--- src/rtl/axi_burst_master_if.sv ---
// Command, write-stream, read-stream, completion and AXI4 channel signals of the burst master.
// Every valid/ready pair transfers one item on a rising clock edge where both are high; a
// producer holds valid and payload stable until that edge, and ready may change freely.
interface axi_burst_master_if #(
  parameter int ADDR_W = 32,
  parameter int DATA_W = 32
);
  logic              cmd_valid, cmd_ready, cmd_write;
  logic [ADDR_W-1:0] cmd_addr;
  logic [7:0]        cmd_len;
  logic [1:0]        cmd_burst;
  logic [DATA_W-1:0] wr_data;
  logic              wr_valid, wr_ready;
  logic [DATA_W-1:0] rd_data;
  logic              rd_valid, rd_last, rd_ready;
  logic              done, done_err;
  logic [1:0]        done_resp;

  logic [ADDR_W-1:0] awaddr, araddr;
  logic [7:0]        awlen, arlen;
  logic [2:0]        awsize, arsize;
  logic [1:0]        awburst, arburst;
  logic              awvalid, awready, arvalid, arready;
  logic [DATA_W-1:0] wdata, rdata;
  logic [DATA_W/8-1:0] wstrb;
  logic              wlast, wvalid, wready;
  logic [1:0]        bresp, rresp;
  logic              bvalid, bready;
  logic              rlast, rvalid, rready;

  modport master (
    input  cmd_valid, cmd_write, cmd_addr, cmd_len, cmd_burst, wr_data, wr_valid, rd_ready,
    input  awready, wready, bresp, bvalid, arready, rdata, rresp, rlast, rvalid,
    output cmd_ready, wr_ready, rd_data, rd_valid, rd_last, done, done_resp, done_err,
    output awaddr, awlen, awsize, awburst, awvalid, wdata, wstrb, wlast, wvalid, bready,
    output araddr, arlen, arsize, arburst, arvalid, rready
  );

  modport slave (
    output cmd_valid, cmd_write, cmd_addr, cmd_len, cmd_burst, wr_data, wr_valid, rd_ready,
    output awready, wready, bresp, bvalid, arready, rdata, rresp, rlast, rvalid,
    input  cmd_ready, wr_ready, rd_data, rd_valid, rd_last, done, done_resp, done_err,
    input  awaddr, awlen, awsize, awburst, awvalid, wdata, wstrb, wlast, wvalid, bready,
    input  araddr, arlen, arsize, arburst, arvalid, rready
  );
endinterface

--- src/rtl/axi_burst_master.sv ---
// AXI4 burst master: takes one checked read/write command at a time, runs it as a single
// FIXED/INCR/WRAP burst and reports completion with a worst-case response and error flag.
module axi_burst_master #(
  parameter int ADDR_W  = 32,
  parameter int DATA_W  = 32,
  parameter int MAX_LEN = 16
) (
  input  logic               aclk,
  input  logic               areset,
  axi_burst_master_if.master bus,
  output logic [2:0]         dbg_state
);
  localparam int                BYTES      = DATA_W / 8;
  localparam logic [2:0]        AXSIZE     = 3'($clog2(BYTES));
  localparam logic [ADDR_W-1:0] ALIGN_MASK = ADDR_W'(BYTES - 1);

  typedef enum logic [2:0] {
    S_IDLE, S_CHECK, S_AW, S_WDATA, S_WRESP, S_AR, S_RDATA, S_DONE
  } state_t;

  state_t            state;
  logic              c_write;
  logic [ADDR_W-1:0] c_addr;
  logic [7:0]        c_len;
  logic [1:0]        c_burst;
  logic [7:0]        beat_cnt;
  logic [1:0]        resp_acc;
  logic              rlast_err;
  logic [13:0]       incr_end;
  logic              reject;
  logic              last_beat;

  function automatic logic [1:0] worst(input logic [1:0] a, input logic [1:0] b);
    return (a > b) ? a : b;
  endfunction

  // Legality of the registered command; incr_end is the byte offset just past the burst.
  always_comb begin
    incr_end = 14'(c_addr[11:0]) + (14'(c_len) + 14'd1) * 14'(BYTES);
    reject   = 1'b0;
    if (c_burst == 2'b11) reject = 1'b1;
    if (9'(c_len) >= 9'(MAX_LEN)) reject = 1'b1;
    if ((c_addr & ALIGN_MASK) != '0) reject = 1'b1;
    if (c_burst == 2'b10 && !(c_len inside {8'd1, 8'd3, 8'd7, 8'd15})) reject = 1'b1;
    if (c_burst == 2'b01 && incr_end > 14'd4096) reject = 1'b1;
  end

  assign last_beat     = (beat_cnt == c_len);
  assign dbg_state     = state;
  assign bus.cmd_ready = (state == S_IDLE);

  // Data beats pass straight through; the FSM only gates them and counts.
  assign bus.wvalid   = (state == S_WDATA) && bus.wr_valid;
  assign bus.wr_ready = (state == S_WDATA) && bus.wready;
  assign bus.wdata    = bus.wr_data;
  assign bus.wstrb    = '1;
  assign bus.wlast    = (state == S_WDATA) && last_beat;
  assign bus.rready   = (state == S_RDATA) && bus.rd_ready;
  assign bus.rd_valid = (state == S_RDATA) && bus.rvalid;
  assign bus.rd_data  = bus.rdata;
  assign bus.rd_last  = (state == S_RDATA) && last_beat;
  assign bus.awsize   = AXSIZE;
  assign bus.arsize   = AXSIZE;

  always_ff @(posedge aclk) begin
    if (areset) begin
      state         <= S_IDLE;
      c_write       <= 1'b0;
      c_addr        <= '0;
      c_len         <= '0;
      c_burst       <= '0;
      beat_cnt      <= '0;
      resp_acc      <= '0;
      rlast_err     <= 1'b0;
      bus.awvalid   <= 1'b0;
      bus.awaddr    <= '0;
      bus.awlen     <= '0;
      bus.awburst   <= '0;
      bus.arvalid   <= 1'b0;
      bus.araddr    <= '0;
      bus.arlen     <= '0;
      bus.arburst   <= '0;
      bus.bready    <= 1'b0;
      bus.done      <= 1'b0;
      bus.done_resp <= 2'b00;
      bus.done_err  <= 1'b0;
    end else begin
      bus.done <= 1'b0;
      case (state)
        S_IDLE: if (bus.cmd_valid) begin
          c_write <= bus.cmd_write;
          c_addr  <= bus.cmd_addr;
          c_len   <= bus.cmd_len;
          c_burst <= bus.cmd_burst;
          state   <= S_CHECK;
        end
        S_CHECK: begin
          beat_cnt  <= '0;
          resp_acc  <= 2'b00;
          rlast_err <= 1'b0;
          if (reject) begin
            bus.done      <= 1'b1;
            bus.done_resp <= 2'b10;
            bus.done_err  <= 1'b1;
            state         <= S_DONE;
          end else if (c_write) begin
            bus.awaddr  <= c_addr;
            bus.awlen   <= c_len;
            bus.awburst <= c_burst;
            bus.awvalid <= 1'b1;
            state       <= S_AW;
          end else begin
            bus.araddr  <= c_addr;
            bus.arlen   <= c_len;
            bus.arburst <= c_burst;
            bus.arvalid <= 1'b1;
            state       <= S_AR;
          end
        end
        S_AW: if (bus.awready) begin
          bus.awvalid <= 1'b0;
          state       <= S_WDATA;
        end
        S_WDATA: if (bus.wr_valid && bus.wready) begin
          if (last_beat) begin
            bus.bready <= 1'b1;
            state      <= S_WRESP;
          end else begin
            beat_cnt <= beat_cnt + 8'd1;
          end
        end
        S_WRESP: if (bus.bvalid) begin
          bus.bready    <= 1'b0;
          bus.done      <= 1'b1;
          bus.done_resp <= bus.bresp;
          bus.done_err  <= 1'b0;
          state         <= S_DONE;
        end
        S_AR: if (bus.arready) begin
          bus.arvalid <= 1'b0;
          state       <= S_RDATA;
        end
        // Exactly len+1 beats are consumed regardless of where the slave puts rlast.
        S_RDATA: if (bus.rvalid && bus.rd_ready) begin
          if (last_beat) begin
            bus.done <= 1'b1;
            if (rlast_err || !bus.rlast) begin
              bus.done_resp <= 2'b10;
              bus.done_err  <= 1'b1;
            end else begin
              bus.done_resp <= worst(resp_acc, bus.rresp);
              bus.done_err  <= 1'b0;
            end
            state <= S_DONE;
          end else begin
            beat_cnt <= beat_cnt + 8'd1;
            resp_acc <= worst(resp_acc, bus.rresp);
            if (bus.rlast) rlast_err <= 1'b1;
          end
        end
        S_DONE:  state <= S_IDLE;
        default: state <= S_IDLE;
      endcase
    end
  end
endmodule

--- src/flat_wrapper.sv ---
// flat-port wrapper written by rule: the top's interface ports become plain ports
module axi_burst_master_flat 
#(
  parameter int ADDR_W  = 32,
  parameter int DATA_W  = 32,
  parameter int MAX_LEN = 16
)
  (aclk, areset, dbg_state, bus_cmd_valid, bus_cmd_write, bus_cmd_addr, bus_cmd_len, bus_cmd_burst, bus_wr_data, bus_wr_valid, bus_rd_ready, bus_awready, bus_wready, bus_bresp, bus_bvalid, bus_arready, bus_rdata, bus_rresp, bus_rlast, bus_rvalid, bus_cmd_ready, bus_wr_ready, bus_rd_data, bus_rd_valid, bus_rd_last, bus_done, bus_done_resp, bus_done_err, bus_awaddr, bus_awlen, bus_awsize, bus_awburst, bus_awvalid, bus_wdata, bus_wstrb, bus_wlast, bus_wvalid, bus_bready, bus_araddr, bus_arlen, bus_arsize, bus_arburst, bus_arvalid, bus_rready);
  axi_burst_master_if #(.ADDR_W(ADDR_W), .DATA_W(DATA_W)) bus_i ();
  input  logic aclk;
  input  logic areset;
  output logic [2:0] dbg_state;
  input wire logic [$bits(bus_i.cmd_valid)-1:0] bus_cmd_valid;
  input wire logic [$bits(bus_i.cmd_write)-1:0] bus_cmd_write;
  input wire logic [$bits(bus_i.cmd_addr)-1:0] bus_cmd_addr;
  input wire logic [$bits(bus_i.cmd_len)-1:0] bus_cmd_len;
  input wire logic [$bits(bus_i.cmd_burst)-1:0] bus_cmd_burst;
  input wire logic [$bits(bus_i.wr_data)-1:0] bus_wr_data;
  input wire logic [$bits(bus_i.wr_valid)-1:0] bus_wr_valid;
  input wire logic [$bits(bus_i.rd_ready)-1:0] bus_rd_ready;
  input wire logic [$bits(bus_i.awready)-1:0] bus_awready;
  input wire logic [$bits(bus_i.wready)-1:0] bus_wready;
  input wire logic [$bits(bus_i.bresp)-1:0] bus_bresp;
  input wire logic [$bits(bus_i.bvalid)-1:0] bus_bvalid;
  input wire logic [$bits(bus_i.arready)-1:0] bus_arready;
  input wire logic [$bits(bus_i.rdata)-1:0] bus_rdata;
  input wire logic [$bits(bus_i.rresp)-1:0] bus_rresp;
  input wire logic [$bits(bus_i.rlast)-1:0] bus_rlast;
  input wire logic [$bits(bus_i.rvalid)-1:0] bus_rvalid;
  output wire logic [$bits(bus_i.cmd_ready)-1:0] bus_cmd_ready;
  output wire logic [$bits(bus_i.wr_ready)-1:0] bus_wr_ready;
  output wire logic [$bits(bus_i.rd_data)-1:0] bus_rd_data;
  output wire logic [$bits(bus_i.rd_valid)-1:0] bus_rd_valid;
  output wire logic [$bits(bus_i.rd_last)-1:0] bus_rd_last;
  output wire logic [$bits(bus_i.done)-1:0] bus_done;
  output wire logic [$bits(bus_i.done_resp)-1:0] bus_done_resp;
  output wire logic [$bits(bus_i.done_err)-1:0] bus_done_err;
  output wire logic [$bits(bus_i.awaddr)-1:0] bus_awaddr;
  output wire logic [$bits(bus_i.awlen)-1:0] bus_awlen;
  output wire logic [$bits(bus_i.awsize)-1:0] bus_awsize;
  output wire logic [$bits(bus_i.awburst)-1:0] bus_awburst;
  output wire logic [$bits(bus_i.awvalid)-1:0] bus_awvalid;
  output wire logic [$bits(bus_i.wdata)-1:0] bus_wdata;
  output wire logic [$bits(bus_i.wstrb)-1:0] bus_wstrb;
  output wire logic [$bits(bus_i.wlast)-1:0] bus_wlast;
  output wire logic [$bits(bus_i.wvalid)-1:0] bus_wvalid;
  output wire logic [$bits(bus_i.bready)-1:0] bus_bready;
  output wire logic [$bits(bus_i.araddr)-1:0] bus_araddr;
  output wire logic [$bits(bus_i.arlen)-1:0] bus_arlen;
  output wire logic [$bits(bus_i.arsize)-1:0] bus_arsize;
  output wire logic [$bits(bus_i.arburst)-1:0] bus_arburst;
  output wire logic [$bits(bus_i.arvalid)-1:0] bus_arvalid;
  output wire logic [$bits(bus_i.rready)-1:0] bus_rready;
  assign bus_i.cmd_valid = bus_cmd_valid;
  assign bus_i.cmd_write = bus_cmd_write;
  assign bus_i.cmd_addr = bus_cmd_addr;
  assign bus_i.cmd_len = bus_cmd_len;
  assign bus_i.cmd_burst = bus_cmd_burst;
  assign bus_i.wr_data = bus_wr_data;
  assign bus_i.wr_valid = bus_wr_valid;
  assign bus_i.rd_ready = bus_rd_ready;
  assign bus_i.awready = bus_awready;
  assign bus_i.wready = bus_wready;
  assign bus_i.bresp = bus_bresp;
  assign bus_i.bvalid = bus_bvalid;
  assign bus_i.arready = bus_arready;
  assign bus_i.rdata = bus_rdata;
  assign bus_i.rresp = bus_rresp;
  assign bus_i.rlast = bus_rlast;
  assign bus_i.rvalid = bus_rvalid;
  assign bus_cmd_ready = bus_i.cmd_ready;
  assign bus_wr_ready = bus_i.wr_ready;
  assign bus_rd_data = bus_i.rd_data;
  assign bus_rd_valid = bus_i.rd_valid;
  assign bus_rd_last = bus_i.rd_last;
  assign bus_done = bus_i.done;
  assign bus_done_resp = bus_i.done_resp;
  assign bus_done_err = bus_i.done_err;
  assign bus_awaddr = bus_i.awaddr;
  assign bus_awlen = bus_i.awlen;
  assign bus_awsize = bus_i.awsize;
  assign bus_awburst = bus_i.awburst;
  assign bus_awvalid = bus_i.awvalid;
  assign bus_wdata = bus_i.wdata;
  assign bus_wstrb = bus_i.wstrb;
  assign bus_wlast = bus_i.wlast;
  assign bus_wvalid = bus_i.wvalid;
  assign bus_bready = bus_i.bready;
  assign bus_araddr = bus_i.araddr;
  assign bus_arlen = bus_i.arlen;
  assign bus_arsize = bus_i.arsize;
  assign bus_arburst = bus_i.arburst;
  assign bus_arvalid = bus_i.arvalid;
  assign bus_rready = bus_i.rready;
  axi_burst_master #(.ADDR_W(ADDR_W), .DATA_W(DATA_W), .MAX_LEN(MAX_LEN)) u_core (.aclk(aclk), .areset(areset), .bus(bus_i), .dbg_state(dbg_state));
endmodule
--- config.mk ---
export PLATFORM = asap7
export DESIGN_NAME = axi_burst_master_flat
export DESIGN_NICKNAME = d
export VERILOG_FILES = /design/src/rtl/axi_burst_master_if.sv /design/src/rtl/axi_burst_master.sv /design/src/flat_wrapper.sv
export SDC_FILE = /design/constraint.sdc
export NUM_CORES = 1
export LEC_CHECK = 0
export BUFFER_PORTS_ARGS = -buffer_cell BUFx4_ASAP7_75t_R
export CORE_UTILIZATION = 57
export CORNER = TC
export CTS_CLUSTER_DIAMETER = 5
export DETAILED_ROUTE_END_ITERATION = 6
export GPL_TIMING_DRIVEN = 0
export PLACE_DENSITY = 0.95
export SYNTH_ARGS = -nofsm -noshare
export SYNTH_HDL_FRONTEND = slang
export SYNTH_SLANG_ARGS = --single-unit
--- constraint.sdc ---
# times in ps, capacitances in fF
create_clock -name aclk -period 850 [get_ports aclk]
set_clock_uncertainty 20 [all_clocks]
set_input_delay 85 -clock aclk [delete_from_list [all_inputs] [get_ports aclk]]
set_output_delay 85 -clock aclk [all_outputs]
set_load 2 [all_outputs]
# Word-level counts from Yosys, hierarchy flattened
# Index checks and enable logic that the tools add are counted.
# W data, S select, Z words.
# op_classes
add_sub_neg,3
magnitude_cmp,3
n_eq_ne,29
n_mux,56
bitwise,2
reduce_logical,33
# ops
cell,n
$reduce_bool A32 Y1,1
$mux W3,10
$mux W1,25
$mux W8,3
$pmux W3 S8,1
$pmux W8 S3,1
$ne A2 B2 Y1 const B,10
$mux W2,8
$reduce_and A4 Y1,4
$add A12 B14 Y14,1
$gt A14 B13 Y1 const B,1
$eq A3 B3 Y1 const B,4
$reduce_and A3 Y1,4
$logic_and A1 B1 Y1,10
$add A8 B1 Y9 const B,1
$add A8 B1 Y8 const B,1
$eq A8 B1 Y1 const B,1
$eq A8 B2 Y1 const B,1
$eq A8 B3 Y1 const B,1
$eq A8 B4 Y1 const B,1
$eq A8 B8 Y1,1
$ge A8 B5 Y1 const B,1
$ne A2 B1 Y1 const B,4
$pmux W1 S2,4
18 further kinds,27
# totals
regBits,148
in_bits,122
output_inout_bits,175
word_cells,146

# Longest topological paths before layout
# Gate-level depths: netlist of the first run.
# depth
depth_word,8
mapped_depth,16
mapped_depth_nobuf,13

# Worst setup path after synthesis of the first run
# Ideal clock, no wire load.
# synth_path
path_type,register to register
from,register u_core.c_len[1]
to,"register, netlist name u_core.bus.awlen[5]"
setup_time_ps,20.2
arrival_time_ps,514.8
required_time_ps,809.8
slack_ps,295.0
stages_incl_launch_ff,17
n_path_buf,3
synth_period_minus_slack_ps,555.0
path_cell_list,DFFHQNx1 -> BUFx3 -> NOR2x1 -> AO221x1 -> INVx1 -> FAx1 -> OR2x2 -> MAJx3 -> AO21x1 -> OA211x2 -> OR5x1 -> NAND2x1 -> OA31x2 -> OR3x1 -> BUFx6f -> BUFx12f -> AND3x2
# synth_via
elab_chain_len,8
elab_cells_between_ends,18
cone_classes,add/sub: 2; order compare: 2; eq/ne: 4; mux: 4; bitwise: 1; reduce/logical: 5
# synth_lines
element,line_no,text
"start, declared",axi_burst_master.sv:24,logic [7:0] c_len;
"start signal, assigned",axi_burst_master.sv:93,c_len <= bus.cmd_len;
branches (longest 5 deep; another with $add A12 B14 Y14),--,
$mux W1 *,axi_burst_master.sv:45,if (c_burst == 2'b01 && incr_end > 14'd4096) reject = 1'b1;
$not A1 Y1 (no source line) *,--,
$reduce_and A3 Y1 (no source line) *,--,
# Mark *: on every way between the ends.
# A chain may end at the register's enable or synchronous reset.

# Worst setup path after layout of the first run
# layout_path
from,register u_core.c_len[1]
to,"register, netlist name u_core.bus.awlen[7]"
# layout_via
elab_chain_len,8
elab_cells_between_ends,18
cone_classes,add/sub: 2; order compare: 2; eq/ne: 4; mux: 4; bitwise: 1; reduce/logical: 5
# layout_lines
element,line_no
branches (longest 5 deep; another with $add A12 B14 Y14),--
$mux W1 *,axi_burst_master.sv:45
$not A1 Y1 (no source line) *,--
$reduce_and A3 Y1 (no source line) *,--
# Marks and branches as above.

==> results of run 1 <==
cell type report:
type	instances	area, um^2
Sequential cell	148	43.2
Clock buffer	18	3.57
Buffer	142	12.4
Tap cell	106	3.09
Tie cell	10	0.437
Inverter	128	5.60
Multi-Input combinational cell	468	56.8
Fill cell	943	55.2
Timing Repair Buffer	222	22.7
Clock inverter	14	2.64
placed cells by master (no fill, tap or decap), drive strengths merged, types with 10 or more instances in the layout:
cell type,count
AOI21,10
AO21,31
OR2,12
BUF,382
OA211,54
OR3,20
AOI221,72
XNOR2,20
NAND2,53
INV,137
AND2,82
DFFHQN,148
NOR2,15
AND3,29
routing by layer:
layer  track usage  share of wire  vias up
M1               -              -     3419
M6               0              0        0
M3           0.249           0.48      726
M4          0.0504           0.14      190
M7               0              0        -
M5          0.0480          0.061        0
M2           0.263           0.32     4594
flip-flops by register name, summed over array words and instances, names as in the netlist:
signal                count
u_core.beat_cnt           8
u_core.bus.araddr        32
u_core.bus.arburst        2
u_core.bus.arlen          8
u_core.bus.arvalid        1
u_core.bus.awaddr        32
u_core.bus.awburst        2
u_core.bus.awlen          8
u_core.bus.awvalid        1
u_core.bus.bready         1
u_core.bus.done           1
u_core.bus.done_err       1
u_core.bus.done_resp      2
u_core.c_addr            32
u_core.c_burst            2
u_core.c_len              8
u_core.c_write            1
u_core.dbg_state          3
u_core.resp_acc           2
u_core.rlast_err          1
through the flow:
stage,util,instance area (um^2)
2_1_floorplan,-,118
3_3_place_gp,0.701,144
3_5_place_dp,0.701,144
4_1_cts,0.732,150
5_1_grt,0.732,150
6_report,0.732,150
logic make-up after synthesis:
kind of cell / Yosys count / synth area share
buffers and inverters: 270 / 0.153
and+or+nand+nor: 234 / 0.184
AOI/OAI and AO/OA: 206 / 0.259
DFF: 148 / 0.366
xor gates and xnor gates: 24 / 0.0330
adders and majority gates: 4 / 0.00519
other: 2 / 0.000741
path summary, 6_finish.rpt:
check,start,endpoint,slack (ps),depth (start not counted)
worst min-delay path,bus_cmd_len[4],u_core.c_len[4],14,2
worst max register to register,u_core.c_len[1],u_core.bus.awlen[7],240,16
worst max-delay path,u_core.c_len[1],u_core.bus.awlen[7],240,16
worst min register to register,u_core.bus.awvalid,u_core.bus.awvalid,38,1
critical path: cells and delay by family (launching register included):
| family | cells | cell delay [ps] |
|---|---|---|
| DFF | 1 | 63 |
| and+or+nand+nor | 6 | 184 |
| buffers and inverters | 4 | 101 |
| AOI/OAI and AO/OA | 4 | 138 |
| adders and majority gates | 2 | 73 |
power breakdown:
part,internal [mW],leakage (nW),switching [mW]
logic,0.222,109,0.217
clock network,0.0986,7.40,0.0972
registers,0.285,32.8,0.0358
total,0.605,149,0.350
==> summary.txt, run 1 <==
Status
  • Run status: complete, no violations

Global routing
  • Vias in the first global route: 8482
  • GRT Overall Usage: 0.125
  • GRT overflow: 0
  • Largest net degree at the start of global routing: 17
  • Global-route wire length before repair: approximately 4200 um

Drt
  • WL final: 2770 um
  • Wirelength per Cell: 2.20 um
  • M2 WL: 889 um
  • Vias per cell: 7.11
  • Routed Antenna Nets: 0
  • DRC viols: 0
  • DR iter-0 viols: 286
  • M4 wire len: 374 um
  • M3 routed WL: 1330 um
  • Vias post-DR: 8929
  • Drt pass-1 iters: 4

Worst setup path
  • CP peak stage delay: 63 ps
  • Crit start category: flip-flop
  • CP Class: reg2reg
  • Worst EP required: 900 ps
  • CP max-delay cell: DFFHQNx1
  • Arrival time worst endpoint: 660 ps
  • Cells along the critical path: BUFx3 > NOR2x1 > AO221x1 > INVx1 > FAx1 > OR2x2 > MAJx3 > AO21x1 > OA211x2 > OR5x1 > NAND2x1 > OA31x2 > OR3x1 > BUFx6f > BUFx12f > AND3x2
  • Crit Path Max Fanout: 10
  • Crit end category: flip-flop

Yosys
  • Post-Syn Area: 118 um^2
  • Count leader, synth: DFFHQNx1
  • Seq/Total Area, Yosys: 0.366
  • Top FF cell, synth: DFFHQNx1
  • Syn Inst Count: 888
  • Post-Syn Area per Cell: about 0.13 um^2
  • Area contributors post-synth: DFFHQNx1, AOI221x1, BUFx2
  • Synth cell count leaders: DFFHQNx1, INVx1, BUFx2
  • Post-synthesis async set-or-reset flop share: 0
  • Post-synth top area share: 0.366
  • Yosys reg bits: about 150
  • Distinct cells, synth: 47
  • Post-synth top area cell: DFFHQNx1
  • Synth warn: 1

Min path
  • Worst hold path class: in2reg

Clock network
  • CTS Buf Count: 17
  • Setup bufs post-CTS: 0
  • Root buf cell: BUFx4
  • Clock slew at the register clock pins of the worst setup and hold paths: about 18 ps
  • CTS sink cnt: 148
  • Hold_buf cts: 0
  • Clock Tree Buf Depth: 2
  • CTS tree: done
  • Htree depth: 4
  • Post-cts resize count: 0
  • Clock Latency Late Sink: 89 ps

STA
  • PnR worst setup slack: 240 ps
  • Final cycle utilization of the critical path: 0.718
  • Worst slew pin tran: 76.2 ps
  • Final setup violation count: 0
  • Final hold slack: approximately 14 ps
  • Minimum clock period: 610 ps
  • Fmax: 1.64 GHz
  • Setup TNS: 0 ps
  • Max_slew headroom: 0.762
  • RSZ-0062 raised after global routing: false
  • Final hold violations: 0
  • Max Slew Vio Count: 0

Finish
  • Layout area overhead: 27.4%
  • Ratio of cells with drive above 1 in the final layout: 0.526
  • Antenna Cells: 0
  • Fin cells: between 1000 and 1500
  • Final #Nets: around 1300

Power
  • Pleak: 149 nW
  • Total power: 0.955 mW
  • Max VDD drop: 2010 uV
  • Power Dens Cells: 6350 mW/mm^2

Placement
  • Cells after DPL: 1224
  • IO Port Bufs: 222
  • Gpl congestion: 0.600
  • DPL Wire Length: 2170 um
  • Setup WS pre-CTS: 261 ps

Die
  • Core box area: 206 um^2
  • Die H: 16.4 um
  • # rows: 53
  • I/O Pins: 297
  • Initial Utilization: 0.574
  • Die area: 269 um^2
  • Die width: 16.4 um

Run
  • Max Cap Viol: 0
No activity file was read; power rests on OpenSTA's default activity.
==> run 2, diff against run 1 <==
--- a/config.mk
+++ b/config.mk
@@ -6,12 +6,12 @@
 export NUM_CORES = 1
 export LEC_CHECK = 0
 export BUFFER_PORTS_ARGS = -buffer_cell BUFx4_ASAP7_75t_R
-export CORE_UTILIZATION = 57
+export CORE_UTILIZATION = 53
 export CORNER = TC
 export CTS_CLUSTER_DIAMETER = 5
 export DETAILED_ROUTE_END_ITERATION = 6
 export GPL_TIMING_DRIVEN = 0
-export PLACE_DENSITY = 0.95
+export PLACE_DENSITY = 0.94
 export SYNTH_ARGS = -nofsm -noshare
 export SYNTH_HDL_FRONTEND = slang
 export SYNTH_SLANG_ARGS = --single-unit
==> constraint.sdc (replaced) <==
# times in ps, capacitances in fF
create_clock -name aclk -period 600 [get_ports aclk]
set_clock_uncertainty 20 [all_clocks]
set_input_delay 60 -clock aclk [delete_from_list [all_inputs] [get_ports aclk]]
set_output_delay 60 -clock aclk [all_outputs]
set_load 2 [all_outputs]
==> run 2 against run 1 <==
Count of clock-buffer cells in the layout is the same; via count rose by 2.0%; routed wire length is 2.3% higher; highest routed layer unchanged.
==> summary.txt, run 2 (synthesis results as in run 1) <==
Die
  • Initial Utilization: 0.545 (was 0.574)
  • I/O Pins: 297 (unchanged)
  • # rows: 54 (was 53)
  • Die area: 286 um^2 (was 269 um^2)
  • Die H: 16.9 um (was 16.4 um)
  • Core box area: 217 um^2 (was 206 um^2)
  • Die width: 16.9 um (was 16.4 um)

Finish
  • Most frequent cells in the layout: BUFx4, BUFx2, DFFHQNx1, INVx1, AND2x2 (was BUFx4, DFFHQNx1, INVx1, BUFx2, AND2x2)
  • Post-layout util: 0.715 (was 0.732)
  • Top flop regs: u_core.bus.araddr (32), u_core.bus.awaddr (32), u_core.c_addr (32) (unchanged)
  • Layout area overhead: 31.1% (was 27.4%)
  • Ratio of cells with drive above 1 in the final layout: 0.545 (was 0.526)
  • Final #Nets: 1306 (was 1260)
  • Most common cell after layout, fill and taps aside: BUFx4 (unchanged)
  • Antenna Cells: 0 (unchanged)
  • Layout filler cell count: 1005 (was 943)
  • Fin area: 155 um^2 (was 150 um^2)

Drt
  • Drt pass-1 iters: 5 (was 4)
  • DRC viols: 0 (unchanged)
  • Vias post-DR: 9112 (was 8929)
  • Vias per cell: 6.99 (was 7.11)
  • DR iter-0 viols: 202 (was 286)
  • Routed Antenna Nets: 0 (unchanged)
  • WL final: 2830 um (was 2770 um)
  • Wirelength per Cell: 2.17 um (was 2.20 um)

STA
  • Max Slew Vio Count: 0 (unchanged)
  • Final hold slack: 7.55 ps (was 14.3 ps)
  • Final cycle utilization of the critical path: 0.974 (was 0.718)
  • Setup TNS: 0 ps (unchanged)
  • RSZ-0062 raised after global routing: false (unchanged)
  • Worst slew pin tran: 71.6 ps (was 76.2 ps)
  • Final hold violations: 0 (unchanged)
  • Minimum clock period: 584 ps (was 610 ps)
  • Max_slew headroom: 0.776 (was 0.762)
  • Final setup violation count: 0 (unchanged)
  • Fmax: 1.71 GHz (was 1.64 GHz)

Power
  • Total power: 1.37 mW (was 0.955 mW)
  • Pleak: 153 nW (was 149 nW)
  • Power Dens Cells: 8850 mW/mm^2 (was 6350 mW/mm^2)
  • Max VDD drop: 3610 uV (was 2010 uV)

Placement
  • IO Port Bufs: 222 (unchanged)
  • DP Area: 144 um^2 (about the same)
  • Gpl congestion: 0.573 (was 0.600)
  • DPL Wire Length: 2200 um (was 2170 um)

Worst setup path
  • Crit start category: flip-flop (unchanged)
  • Arrival time worst endpoint: 634 ps (was 660 ps)
  • Crit Path Max Fanout: 10 (unchanged)
  • CP Class: reg2reg (unchanged)
  • Worst EP required: 649 ps (was 900 ps)
  • Crit end category: flip-flop (unchanged)

Clock network
  • Clock Tree Buf Depth: 2 (unchanged)
  • Clock slew at the register clock pins of the worst setup and hold paths: 18 ps (about the same)
  • CTS sink cnt: 148 (unchanged)
  • CTS tree: done (unchanged)
  • Htree depth: 4 (unchanged)
  • Clock Latency Late Sink: 86 ps (was 89 ps)
  • Root buf cell: BUFx4 (unchanged)
  • CTS Buf Count: 17 (unchanged)

Global routing
  • GRT Overall Usage: 0.117 (was 0.125)
  • GRT overflow: 0 (unchanged)
  • Largest net degree at the start of global routing: 17 (unchanged)
  • Global-route wire length before repair: 4340 um (was 4250 um)
  • Vias in the first global route: 8856 (was 8482)

Run
  • Max Cap Viol: 0 (unchanged)

Status
  • Run status: complete, no violations (unchanged)

Min path
  • Worst hold path class: in2reg (unchanged)
[run 2: cell count changes in the layout (fill, tap and decap cells not counted), sizes merged]
cell	change
BUF	+46
CKINVDC	+3
INV	-3
[run 2: repair_timing]
| action | in CTS | in global routing |
|---|---|---|
| setup buffers | 0 | 1 |
| hold buffers | 45 | 0 |
| setup endpoints to repair | 0 | 29 |
| resized for setup | 0 | 2 |
| endpoints found under the hold margin | 45 | 0 |
[run 2: routing by layer]
layer,GRT usage,share of wire,wire (um),vias to the layer above
M2,0.246,0.33,938,4775
M3,0.241,0.49,1380,647
M6,0,0,0,0
M5,0.0417,0.055,155,0
M1,-,-,-,3511
M4,0.0430,0.13,354,179
M7,0,0,0,-
[run 2: path summary, 6_finish.rpt]
check | startpoint | endpoint | slack (ps) | depth (start not counted)
worst max register to register | u_core.c_len[0] | u_core.bus.awaddr[0] | 16 | 16
worst max-delay path | u_core.c_len[0] | u_core.bus.awaddr[0] | 16 | 16
worst min register to register | u_core.bus.awvalid | u_core.bus.awvalid | 38 | 1
worst min-delay path | bus_arready | u_core.bus.arvalid | 8 | 3
[run 2: report_power, final]
group | leakage (nW) | switching [mW] | total [mW] | internal [mW]
clock | 7.77 | 0.140 | 0.290 | 0.150
sequential | 32.8 | 0.0503 | 0.453 | 0.403
combinational | 113 | 0.307 | 0.626 | 0.319
[run 2: cell type report]
cell class	instances	area, um^2	area share
multi-input cells	468	56.8	0.367
flip-flops and latches	148	43.2	0.279
repair buffers	268	26.0	0.168
plain buffers	142	12.5	0.0805
inverters	128	5.60	0.0362
clock buffers	18	3.81	0.0246
clock inverters	14	3.30	0.0213
well taps	108	3.15	0.0203
tie cells	10	0.437	0.00283
[run 2: worst max-delay path, stage by stage, from the launching register on]
cell and delay [ps]:
DFFHQNx1 58, BUFx3 37, AO21x1 32, AO221x1 30
INVx1 16, FAx1 32, OR2x2 34, MAJx3 36
AO21x1 27, OA211x2 33, OR5x1 52, NAND2x1 13
OA31x2 41, OR3x1 24, BUFx6f 25, BUFx12f 22
AND3x2 29
[run 2: through the flow]
| step | cells | setup slack [ps] |
|---|---|---|
| after floorplan | 896 | 45.0 |
| after global routing | 1304 | 0.954 |
| after global placement | 1226 | 16.6 |
| final | 1304 | 15.8 |
| after detailed placement | 1226 | 11.4 |
| after CTS | 1303 | 9.72 |
